$ cat config.mk
export PLATFORM = asap7
export DESIGN_NAME = sos_sequencer
export DESIGN_NICKNAME = d
export VERILOG_FILES = /design/src/rtl/sos_sequencer.sv
export SDC_FILE = /design/constraint.sdc
export NUM_CORES = 1
export LEC_CHECK = 0
export ABC_AREA = 0
export BUFFER_PORTS_ARGS = -buffer_cell BUFx2_ASAP7_75t_R
export CORE_MARGIN = 1
export CORE_UTILIZATION = 56
export CORNER = TC
export DETAILED_ROUTE_END_ITERATION = 8
export PLACE_DENSITY = 0.81
export SYNTH_ARGS = -nofsm -noshare
export SYNTH_HDL_FRONTEND = slang
export SYNTH_SLANG_ARGS = --single-unit
$ cat constraint.sdc
# times in ps, capacitances in fF
create_clock -name clk -period 315 [get_ports clk]
set_clock_uncertainty 10 [all_clocks]
set_input_delay 63 -clock clk [delete_from_list [all_inputs] [get_ports clk]]
set_output_delay 63 -clock clk [all_outputs]
set_load 1 [all_outputs]
$ cat src/rtl/sos_sequencer.sv
// Letter-level SOS sequencer: tracks S -> O -> S within a gap window, flags and counts
// completed SOS events, and requests a detector clear after every abort.
module sos_sequencer #(
  parameter int GAP_MAX = 16,
  parameter int CNT_W   = 8,
  parameter bit OVERLAP = 1'b1
) (
  input  logic             clk,
  input  logic             rst,
  input  logic             en,
  input  logic             s_hit,
  input  logic             o_hit,
  input  logic             cnt_clr,
  output logic             sos,
  output logic             timeout_err,
  output logic             proto_err,
  output logic             det_clr,
  output logic             busy,
  output logic [2:0]       current_state,
  output logic [CNT_W-1:0] sos_count
);

  localparam int GW = $clog2(GAP_MAX);
  localparam logic [GW-1:0]    GAP_LAST = GW'(GAP_MAX - 1);
  localparam logic [CNT_W-1:0] CNT_FULL = {CNT_W{1'b1}};

  typedef enum logic [2:0] {
    IDLE   = 3'b000,
    GOT_S  = 3'b001,
    GOT_SO = 3'b010,
    DONE   = 3'b011
  } state_t;

  state_t        state_r, state_nxt_s;
  logic [GW-1:0] gap_r, gap_nxt_s;
  logic          timeout_r, proto_r, det_clr_r;
  logic          timeout_nxt_s, proto_nxt_s, det_clr_nxt_s;
  logic          both_s, s_only_s, o_only_s, expire_s;

  // Next-state, gap timer and error-pulse decode
  always_comb begin
    state_nxt_s   = state_r;
    gap_nxt_s     = gap_r;
    timeout_nxt_s = 1'b0;
    proto_nxt_s   = 1'b0;
    det_clr_nxt_s = 1'b0;
    both_s   = en & s_hit & o_hit;
    s_only_s = en & s_hit & ~o_hit;
    o_only_s = en & o_hit & ~s_hit;
    expire_s = (gap_r == GAP_LAST);
    if (both_s) begin
      state_nxt_s   = IDLE;
      gap_nxt_s     = {GW{1'b0}};
      proto_nxt_s   = 1'b1;
      det_clr_nxt_s = 1'b1;
    end else begin
      case (state_r)
        IDLE: begin
          if (s_only_s) begin
            state_nxt_s = GOT_S;
            gap_nxt_s   = {GW{1'b0}};
          end else begin
            state_nxt_s = IDLE;
          end
        end
        GOT_S, GOT_SO: begin
          if (s_only_s) begin
            state_nxt_s = (state_r == GOT_SO) ? DONE : GOT_S;
            gap_nxt_s   = {GW{1'b0}};
          end else if (o_only_s) begin
            state_nxt_s   = (state_r == GOT_S) ? GOT_SO : IDLE;
            det_clr_nxt_s = (state_r == GOT_SO);
            gap_nxt_s     = {GW{1'b0}};
          end else if (en) begin
            // quiet enabled cycle: a hit in the threshold cycle would have won above
            if (expire_s) begin
              state_nxt_s   = IDLE;
              gap_nxt_s     = {GW{1'b0}};
              timeout_nxt_s = 1'b1;
              det_clr_nxt_s = 1'b1;
            end else begin
              gap_nxt_s = gap_r + GW'(1);
            end
          end else begin
            state_nxt_s = state_r;
          end
        end
        DONE: begin
          state_nxt_s = OVERLAP ? GOT_S : IDLE;
          gap_nxt_s   = {GW{1'b0}};
        end
        default: begin
          state_nxt_s = IDLE;
          gap_nxt_s   = {GW{1'b0}};
        end
      endcase
    end
  end

  // State, timer and registered error pulses
  always_ff @(posedge clk) begin
    if (rst) begin
      state_r   <= IDLE;
      gap_r     <= {GW{1'b0}};
      timeout_r <= 1'b0;
      proto_r   <= 1'b0;
      det_clr_r <= 1'b0;
    end else begin
      state_r   <= state_nxt_s;
      gap_r     <= gap_nxt_s;
      timeout_r <= timeout_nxt_s;
      proto_r   <= proto_nxt_s;
      det_clr_r <= det_clr_nxt_s;
    end
  end

  // Saturating SOS counter; clear beats a same-cycle increment
  always_ff @(posedge clk) begin
    if (rst) begin
      sos_count <= {CNT_W{1'b0}};
    end else if (cnt_clr) begin
      sos_count <= {CNT_W{1'b0}};
    end else if ((state_nxt_s == DONE) && (state_r != DONE) && (sos_count != CNT_FULL)) begin
      sos_count <= sos_count + CNT_W'(1);
    end else begin
      sos_count <= sos_count;
    end
  end

  assign sos           = (state_r == DONE);
  assign busy          = (state_r != IDLE);
  assign current_state = state_r;
  assign timeout_err   = timeout_r;
  assign proto_err     = proto_r;
  assign det_clr       = det_clr_r;

endmodule
==> results of run 1 <==
-- cells by family after synthesis --
group / Yosys count / synth area share
compound gates: 30 / 0.243
simple gates: 55 / 0.331
buf+inv: 30 / 0.115
xor+xnor: 1 / 0.00970
flops: 17 / 0.300
other cells: 1 / 0.00265
-- cells in the final DEF, fill, tap and decap left out, drive strengths merged, types with 5 or more instances in the layout --
cell | Yosys | routed
OR3 | 10 | 10
DFFHQN | 17 | 17
NOR2 | 7 | 7
OA211 | 5 | 5
AO31 | 5 | 5
AO21 | 5 | 5
AND3 | 11 | 11
BUF | 8 | 25
AND2 | 5 | 5
INV | 22 | 22
OR4 | 7 | 7
-- power groups by stage --
stage	Clock (W)	Sequential, W	Combinational [W]
final	0.0000324	0.0000657	0.0000148
after global routing	0.0000342	0.0000657	0.0000155
after global placement	0	0.0000684	0.0000146
after CTS	0.0000327	0.0000656	0.0000148
after floorplan	0	0.0000673	0.0000138
after detailed placement	0	0.0000685	0.0000148
-- flip-flops by register name, indices dropped and copies added (netlist names) --
signal	flops
current_state	2
det_clr	1
gap_r	4
proto_err	1
sos_count	8
timeout_err	1
-- critical path: stages, from the launching register on --
cell and delay [ps]:
DFFHQNx1 101, BUFx3 40, NOR2x1 11, BUFx2 25
-- area by class of cell --
type                    instances  area, um^2  area share
clock buffers                   4       0.292      0.0156
inverters                      22        1.08      0.0578
tie cells                       1      0.0437     0.00234
flip-flops and latches         17        4.96       0.266
well taps                      38        1.11      0.0594
multi-input cells              86        9.64       0.516
repair buffers                 21        1.55      0.0828
-- metal layers --
layer / up-vias / part of all wire
M1: 506 / -
M2: 651 / 0.39
M3: 65 / 0.49
M4: 10 / 0.081
M5: 0 / 0.039
M6: 0 / 0
M7: - / 0
-- how the worst max path moves through the flow --
stage / cells after the start / end / slack, ps / start
after detailed placement: 5 / sos_count[2]$_SDFFE_PP0P_ / 54 / o_hit
after floorplan: 5 / sos_count[2]$_SDFFE_PP0P_ / 70 / o_hit
after global placement: 5 / sos_count[2]$_SDFFE_PP0P_ / 58 / o_hit
after global routing: 3 / sos / 14 / current_state[0]$_SDFF_PP0_
final: 3 / sos / 20 / current_state[0]$_SDFF_PP0_
after CTS: 3 / sos / 20 / current_state[0]$_SDFF_PP0_
-- per-stage QoR --
| step | hold WS, ps | power (W) | instances | util |
|---|---|---|---|---|
| finish | 22.3 | 0.000113 | 189 | 0.674 |
| global route | 21.6 | 0.000115 | 189 | 0.674 |
| CTS | 21.9 | 0.000113 | 189 | 0.674 |
| detailed placement | 47.0 | 0.0000832 | 185 | 0.663 |
| global placement | 46.7 | 0.0000830 | 185 | 0.663 |
| floorplan | 44.7 | 0.0000811 | 134 | - |
==> results_dict.tcl, run 1 <==
set metrics [dict create \
    synth_area_leaders "DFFHQNx1, AO31x2, AND3x1, INVx1, OR3x1" \
    grt_overflow_total 0 \
    place_ws_ps 53.8 \
    die_area_um2 55.2 \
    power_frac_clock 0.287 \
    period_share 0.938 \
    hold_buffers 0 \
    detail-route-antenna-nets 0 \
    power.switching_w 0.0000296 \
    cap_violations 0 \
    min_from "rst" \
    startpoint_type "register" \
    fin_area_um2 18.7 \
    gp_congestion 0.516 \
    netlist_area_um2 16.5 \
    fin_tns_setup_ps 0 \
    drtPass1Iterations 2 \
    grt_max_degree 12 \
    syn_avg_cell_area_um2 0.123 \
    crit_path_max_fanout 7 \
    final_hold_viol_count 0 \
    reg2reg_from "current_state[0]$_SDFF_PP0_" \
    io_buffer_count 20 \
    grt_pass1_vias 1105 \
    worstMarginPinSlew_ps 109 \
    period_needed_ps 295 \
    reg2reg_depth 4 \
    gr-usage-m4 0.0130 \
    dieHeight_um 7.43 \
    synth_fp_nets 140 \
    place_area_um2 18.4 \
    synth.top_cell.area_share 0.300 \
    hold_path_depth 2 \
    drive_gt1_frac 0.371 \
    antennaDiodeCount 0 \
    viasPerCell 6.52 \
    synthFlopType "DFFHQNx1" \
    num_rows 19 \
    wl_per_cell_um 1.51 \
    clock-sinks 17 \
    gr-usage-m3 0.125 \
    ir_worst_vdd_mv 3.14 \
    cts_resized 0 \
    yosysSeqAreaShare 0.300 \
    grt_use_total 0.0635 \
    m4_length_um 23 \
    rsz0062_at_grt "false" \
    routed-via-count 1232 \
    status "complete, no violations" \
    totalWireLength_um 285 \
    synth-seq-cells 17 \
    holdPathEnd "current_state[0]$_SDFF_PP0_" \
    cp-end-kind "primary output" \
    async_flop_share 0 \
    fp.coreArea_um2 27.7 \
    busiest_layer "M2" \
    initial_core_util 0.597 \
    combPwrFrac 0.131 \
    hold_class "primary input to register" \
    power.density_mw_per_mm2 6050 \
    internal_power_w 0.0000833 \
    fillers 140 \
    m2_usage 0.140 \
    arrival_ps 222 \
    post_cts.repair.setup_buffers 0 \
    synth_commonest_cells "INVx1, DFFHQNx1, AND3x1" \
    swShare 0.262 \
    yosysMostFrequentCell "INVx1" \
    layout-area-overhead-vs-synth_pct 12.9 \
    fmax_mhz 3390 \
    setup-violations-final 0 \
    p_seq_frac 0.581 \
    drc 0 \
    timing_worst_setup_path_type "register to primary output" \
    wl_m2_um 110 \
    clk_latency_ps 44 \
    syn_inst 134 \
    slew_violations 0 \
    ctsHtreeMaxLevel 1 \
    power.leakage_nw 16.2 \
    r2r-end "sos_count[5]$_SDFFE_PP0P_" \
    dr_wl_m3_um 139 \
    finalWorstSetupSlack_ps 19.6 \
    cts_buffers 3 \
    relSlewSlack 0.660 \
    clockRootBuffer "BUFx2" \
    synth_warnings 1 \
    fin_nets 158 \
    dp_hpwl_um 228 \
    synth.distinct_cells 32 \
    yosysTopAreaCell "DFFHQNx1" \
    cts.path.max_buffers 2 \
    die_width_um 7.43 \
    cts_tree "done" \
    io_pins 22 \
    clkTransAtPathRegs_ps 30 \
    r2r_setup_slack_ps 56 \
    cp.required_ps 242 \
    drt_iter0_drc 4 \
    grt_pass1_wl_um 472 \
]
Note: power is estimated with default switching activity, not from simulation.
==> run 2, diff against run 1 <==
--- a/config.mk
+++ b/config.mk
@@ -8,10 +8,10 @@
 export ABC_AREA = 0
 export BUFFER_PORTS_ARGS = -buffer_cell BUFx2_ASAP7_75t_R
 export CORE_MARGIN = 1
-export CORE_UTILIZATION = 56
+export CORE_UTILIZATION = 52
 export CORNER = TC
 export DETAILED_ROUTE_END_ITERATION = 8
-export PLACE_DENSITY = 0.81
+export PLACE_DENSITY = 0.76
 export SYNTH_ARGS = -nofsm -noshare
 export SYNTH_HDL_FRONTEND = slang
 export SYNTH_SLANG_ARGS = --single-unit
==> constraint.sdc (replaced) <==
# times in ps, capacitances in fF
create_clock -name clk -period 295 [get_ports clk]
set_clock_uncertainty 10 [all_clocks]
set_input_delay 59 -clock clk [delete_from_list [all_inputs] [get_ports clk]]
set_output_delay 59 -clock clk [all_outputs]
set_load 1 [all_outputs]
==> run 2 against run 1 <==
Sequential power increased by 5.6%. Total power is 6.8% higher. Non-clock buffer count increased by 1. First-iteration DRC count grew to 7.0 times the previous value. Combinational power up 10%. Via count is 0.32% higher. Hold slack worse by 4.5 ps. Core utilization is 4.7 points lower. Global-route usage is 0.17 points lower. Largest cell class unchanged.
==> results_dict.tcl, run 2 (synthesis results as in run 1) <==
set metrics [dict create \
    r2r_setup_slack_ps 40 \
    fin_tns_setup_ps 0 \
    initial_core_util 0.550 \
    ctsHtreeMaxLevel 1 \
    period_share 0.906 \
    m4_length_um 26 \
    hold_class "primary input to register" \
    io_pins 22 \
    fp.coreArea_um2 30.0 \
    clockRootBuffer "BUFx2" \
    cts_tree "done" \
    relSlewSlack 0.692 \
    antennaDiodeCount 0 \
    cap_violations 0 \
    routed-via-count 1236 \
    gp_congestion 0.498 \
    wl_per_cell_um 1.46 \
    detail-route-antenna-nets 0 \
    grt_max_degree 12 \
    arrival_ps 198 \
    largest_register "sos_count" \
    drt_iter0_drc 28 \
    fin_nets 159 \
    critPathMaxStageDelay_ps 97 \
    ir_worst_vdd_mv 3.61 \
    slew_violations 0 \
    die_width_um 7.64 \
    grt_pass1_wl_um 479 \
    crit_chain "INVx2 > BUFx2" \
    grt_overflow_total 0 \
    cp-end-kind "primary output" \
    reg2reg_depth 4 \
    place_area_um2 18.5 \
    clock-sinks 17 \
    viasPerCell 6.44 \
    die_area_um2 58.3 \
    cp.required_ps 226 \
    post_cts.repair.setup_buffers 0 \
    worstSetupStartpoint "current_state[1]$_SDFF_PP0_" \
    grt_pass1_vias 1164 \
    status "complete, no violations" \
    drc 0 \
    cts.path.max_buffers 2 \
    setup-violations-final 0 \
    power.density_mw_per_mm2 6410 \
    fillers 166 \
    layout-area-overhead-vs-synth_pct 13.8 \
    io_buffer_count 20 \
    dp_hpwl_um 230 \
    drive_gt1_frac 0.375 \
    period_needed_ps 267 \
    rsz0062_at_grt "false" \
    crit_end "current_state[1]" \
    fmax_mhz 3740 \
    layout_common_cells "BUFx2, INVx1, DFFHQNx1" \
    place_ws_ps 40.2 \
    clk_latency_ps 44 \
    startpoint_type "register" \
    grt_use_total 0.0618 \
    finalWorstSetupSlack_ps 27.9 \
    final_common_cell "BUFx2" \
    clkTransAtPathRegs_ps 29 \
    totalWireLength_um 280 \
    cpMaxStageDelayCell "DFFHQNx1" \
    worstMarginPinSlew_ps 98.6 \
    cts_resized 0 \
    final_hold_viol_count 0 \
    wl_m2_um 100 \
    power.leakage_nw 16.4 \
    r2r-end "sos_count[5]$_SDFFE_PP0P_" \
    dieHeight_um 7.64 \
    crit_path_max_fanout 10 \
    cts_buffers 3 \
    largest_reg_flops 8 \
    dr_wl_m3_um 142 \
    timing_worst_setup_path_type "register to primary output" \
    reg2reg_from "sos_count[0]$_SDFFE_PP0P_" \
    fin_area_um2 18.8 \
    num_rows 20 \
    drtPass1Iterations 2 \
    hold_buffers 0 \
]
-- run 2: layer usage --
layer,GRT usage,share of wire
M2,0.124,0.36
M3,0.130,0.51
M4,0.0219,0.093
M5,0.0245,0.039
M6,0,0
M7,0,0
-- run 2: report_power, final --
group          switching, W  total [W]  internal [W]
logic            0.00000983  0.0000163    0.00000648
registers       0.000000758  0.0000694     0.0000686
clock network     0.0000211  0.0000349     0.0000138
-- run 2: worst max-delay path, delay by kind of cell, from the launching register on --
family	cells	cell delay [ps]
DFF	1	97
buffers and inverters	2	56
-- run 2: stage by stage --
| step | power (W) | util | hold slack [ps] | cells |
|---|---|---|---|---|
| 6_report | 0.000121 | 0.626 | 17.8 | 192 |
| 5_1_grt | 0.000124 | 0.626 | 15.8 | 192 |
| 4_1_cts | 0.000121 | 0.626 | 16.8 | 192 |
| 3_5_place_dp | 0.0000886 | 0.617 | 46.7 | 188 |
| 3_3_place_gp | 0.0000885 | 0.617 | 47.3 | 188 |
| 2_1_floorplan | 0.0000866 | - | 43.7 | 134 |
-- run 2: area by class of cell --
type / count / area (um^2) / area share
Tie cell: 1 / 0.0437 / 0.00233
Inverter: 22 / 1.08 / 0.0574
Sequential cell: 17 / 4.96 / 0.264
Multi-Input combinational cell: 86 / 9.64 / 0.512
Tap cell: 40 / 1.17 / 0.0620
Timing Repair Buffer: 22 / 1.63 / 0.0868
Clock buffer: 4 / 0.292 / 0.0155
-- run 2: worst min path at each step --
stage / end / cells after the start / startpoint / slack, ps
after floorplan: current_state[0]$_SDFF_PP0_ / 1 / rst / 44
after global placement: sos_count[7]$_SDFFE_PP0P_ / 1 / sos_count[7]$_SDFFE_PP0P_ / 47
after detailed placement: sos_count[7]$_SDFFE_PP0P_ / 1 / sos_count[7]$_SDFFE_PP0P_ / 47
after CTS: current_state[0]$_SDFF_PP0_ / 2 / rst / 17
after global routing: current_state[0]$_SDFF_PP0_ / 2 / rst / 16
final: current_state[0]$_SDFF_PP0_ / 2 / rst / 18
==> run 3, diff against run 2 <==
--- a/config.mk
+++ b/config.mk
@@ -7,10 +7,11 @@
 export LEC_CHECK = 0
 export ABC_AREA = 0
 export BUFFER_PORTS_ARGS = -buffer_cell BUFx2_ASAP7_75t_R
-export CORE_MARGIN = 1
+export CORE_MARGIN = 3
 export CORE_UTILIZATION = 52
 export CORNER = TC
 export DETAILED_ROUTE_END_ITERATION = 8
+export GPL_TIMING_DRIVEN = 0
 export PLACE_DENSITY = 0.76
 export SYNTH_ARGS = -nofsm -noshare
 export SYNTH_HDL_FRONTEND = slang
==> run 3 against run 2 <==
Total power up 0.29%. Combinational power grew 10%. Count of clock-buffer cells in the layout did not move. Via count decreased by 2.9%. Routed wire length increased by 14%. Final area grew 2.3%. Clock power is 3% lower. Setup slack better by 11 ps. Global-route usage decreased by 3.2 points. Sequential power down 0.7%. Sequential share of layout area decreased by 0.60 points. Sequential cell count unchanged. Highest routed layer unchanged.
==> results_dict.tcl, run 3 (synthesis results as in run 1) <==
set metrics [dict create \
    fin_tns_setup_ps 0 \
    path_delay_family "simple AND/OR/NAND/NOR gates" \
    ir_worst_vdd_mv 3.62 \
    wl_per_cell_um 1.65 \
    io_pins 22 \
    die_area_um2 135 \
    status "complete, no violations" \
    drc 0 \
    cp-end-kind "register" \
    critPathMaxStageDelay_ps 75 \
    grt_overflow_total 0 \
    worstMarginPinSlew_ps 56.6 \
    gp_congestion 0.489 \
    timing.critical_path.mode_cell "OR3x1" \
    dieHeight_um 11.6 \
    ctsHtreeMaxLevel 1 \
    grt_use_total 0.0293 \
    finalPower_w 0.000121 \
    power.leakage_nw 17.4 \
    final_common_cell "BUFx2" \
    startpoint_type "register" \
    drive_gt1_frac 0.391 \
    detail-route-antenna-nets 0 \
    cts_tree "done" \
    layout-area-overhead-vs-synth_pct 16.4 \
    dp_hpwl_um 275 \
    grt_max_degree 11 \
    fin_nets 163 \
    rsz0062_at_grt "false" \
    timing_worst_setup_path_type "register to register" \
    totalWireLength_um 320 \
    final_hold_viol_count 0 \
    initial_core_util 0.579 \
    io_buffer_count 18 \
    relSlewSlack 0.823 \
    cp.required_ps 326 \
    clk_latency_ps 43 \
    clockRootBuffer "BUFx2" \
    power.density_mw_per_mm2 6280 \
    largest_reg_flops 8 \
    viasPerCell 6.19 \
    critPathBufInv 0 \
    crit_path_max_fanout 6 \
    cts_resized 0 \
    grt_pass1_vias 1219 \
    drtPass1Iterations 2 \
    layout_common_cells "BUFx2, INVx1, DFFHQNx1" \
    fmax_mhz 3910 \
    period_needed_ps 256 \
    cap_violations 0 \
    drt_iter0_drc 41 \
    largest_register "sos_count" \
    die_width_um 11.6 \
    routed-via-count 1200 \
    post_cts.repair.setup_buffers 0 \
    whs_ps 18.1 \
    crit_chain "OR4x1 > OR3x1 > OR3x1 > OA211x2" \
    hold_class "primary input to register" \
    cts.path.max_buffers 2 \
    num_rows 19 \
    cts_buffers 3 \
    arrival_ps 287 \
    grt_pass1_wl_um 522 \
    cpMaxStageDelayCell "DFFHQNx1" \
    hold_buffers 0 \
    clock-sinks 17 \
    fp.coreArea_um2 28.5 \
    period_share 0.868 \
    antennaDiodeCount 0 \
    clkTransAtPathRegs_ps 29 \
    slew_violations 0 \
    setup-violations-final 0 \
]
-- run 3: report_power, final --
part           switching [W]  internal, W  leakage (nW)
registers        0.000000286    0.0000686          3.73
logic              0.0000106   0.00000746          13.4
clock network      0.0000202    0.0000138         0.273
-- run 3: final cells by class --
type	instances	area (um^2)
Tap cell	38	1.11
Multi-Input combinational cell	86	9.64
Fill cell	177	9.29
Buffer	8	0.816
Inverter	22	1.08
Timing Repair Buffer	18	1.31
Sequential cell	17	4.96
Clock buffer	4	0.292
Tie cell	1	0.0437
-- run 3: metal layers --
metal | share of wire | wire [um] | up-vias | GRT usage
M1 | - | - | 516 | -
M2 | 0.36 | 116 | 634 | 0.0529
M3 | 0.48 | 153 | 40 | 0.0577
M4 | 0.097 | 31 | 10 | 0.0143
M5 | 0.059 | 19 | 0 | 0.0189
M6 | 0 | 0 | 0 | 0
M7 | 0 | 0 | - | 0
-- run 3: path summary, 6_finish.rpt --
kind | endpoint | slack [ps] | cells after the start | start
max | sos_count[5]$_SDFFE_PP0P_ | 39 | 4 | sos_count[1]$_SDFFE_PP0P_
min | current_state[0]$_SDFF_PP0_ | 18 | 2 | rst
max reg2reg | sos_count[5]$_SDFFE_PP0P_ | 39 | 4 | sos_count[1]$_SDFFE_PP0P_
min reg2reg | sos_count[7]$_SDFFE_PP0P_ | 46 | 1 | sos_count[7]$_SDFFE_PP0P_
-- run 3: stage by stage --
| stage | setup slack, ps | instance area, um^2 | utilization | std cells |
|---|---|---|---|---|
| after CTS | 38.8 | 19.2 | 0.675 | 194 |
| final | 39.1 | 19.2 | 0.675 | 194 |
| after floorplan | 54.1 | 16.5 | - | 134 |
| after detailed placement | 42.2 | 19.0 | 0.664 | 190 |
| after global placement | 44.7 | 19.0 | 0.664 | 190 |
| after global routing | 32.6 | 19.2 | 0.675 | 194 |
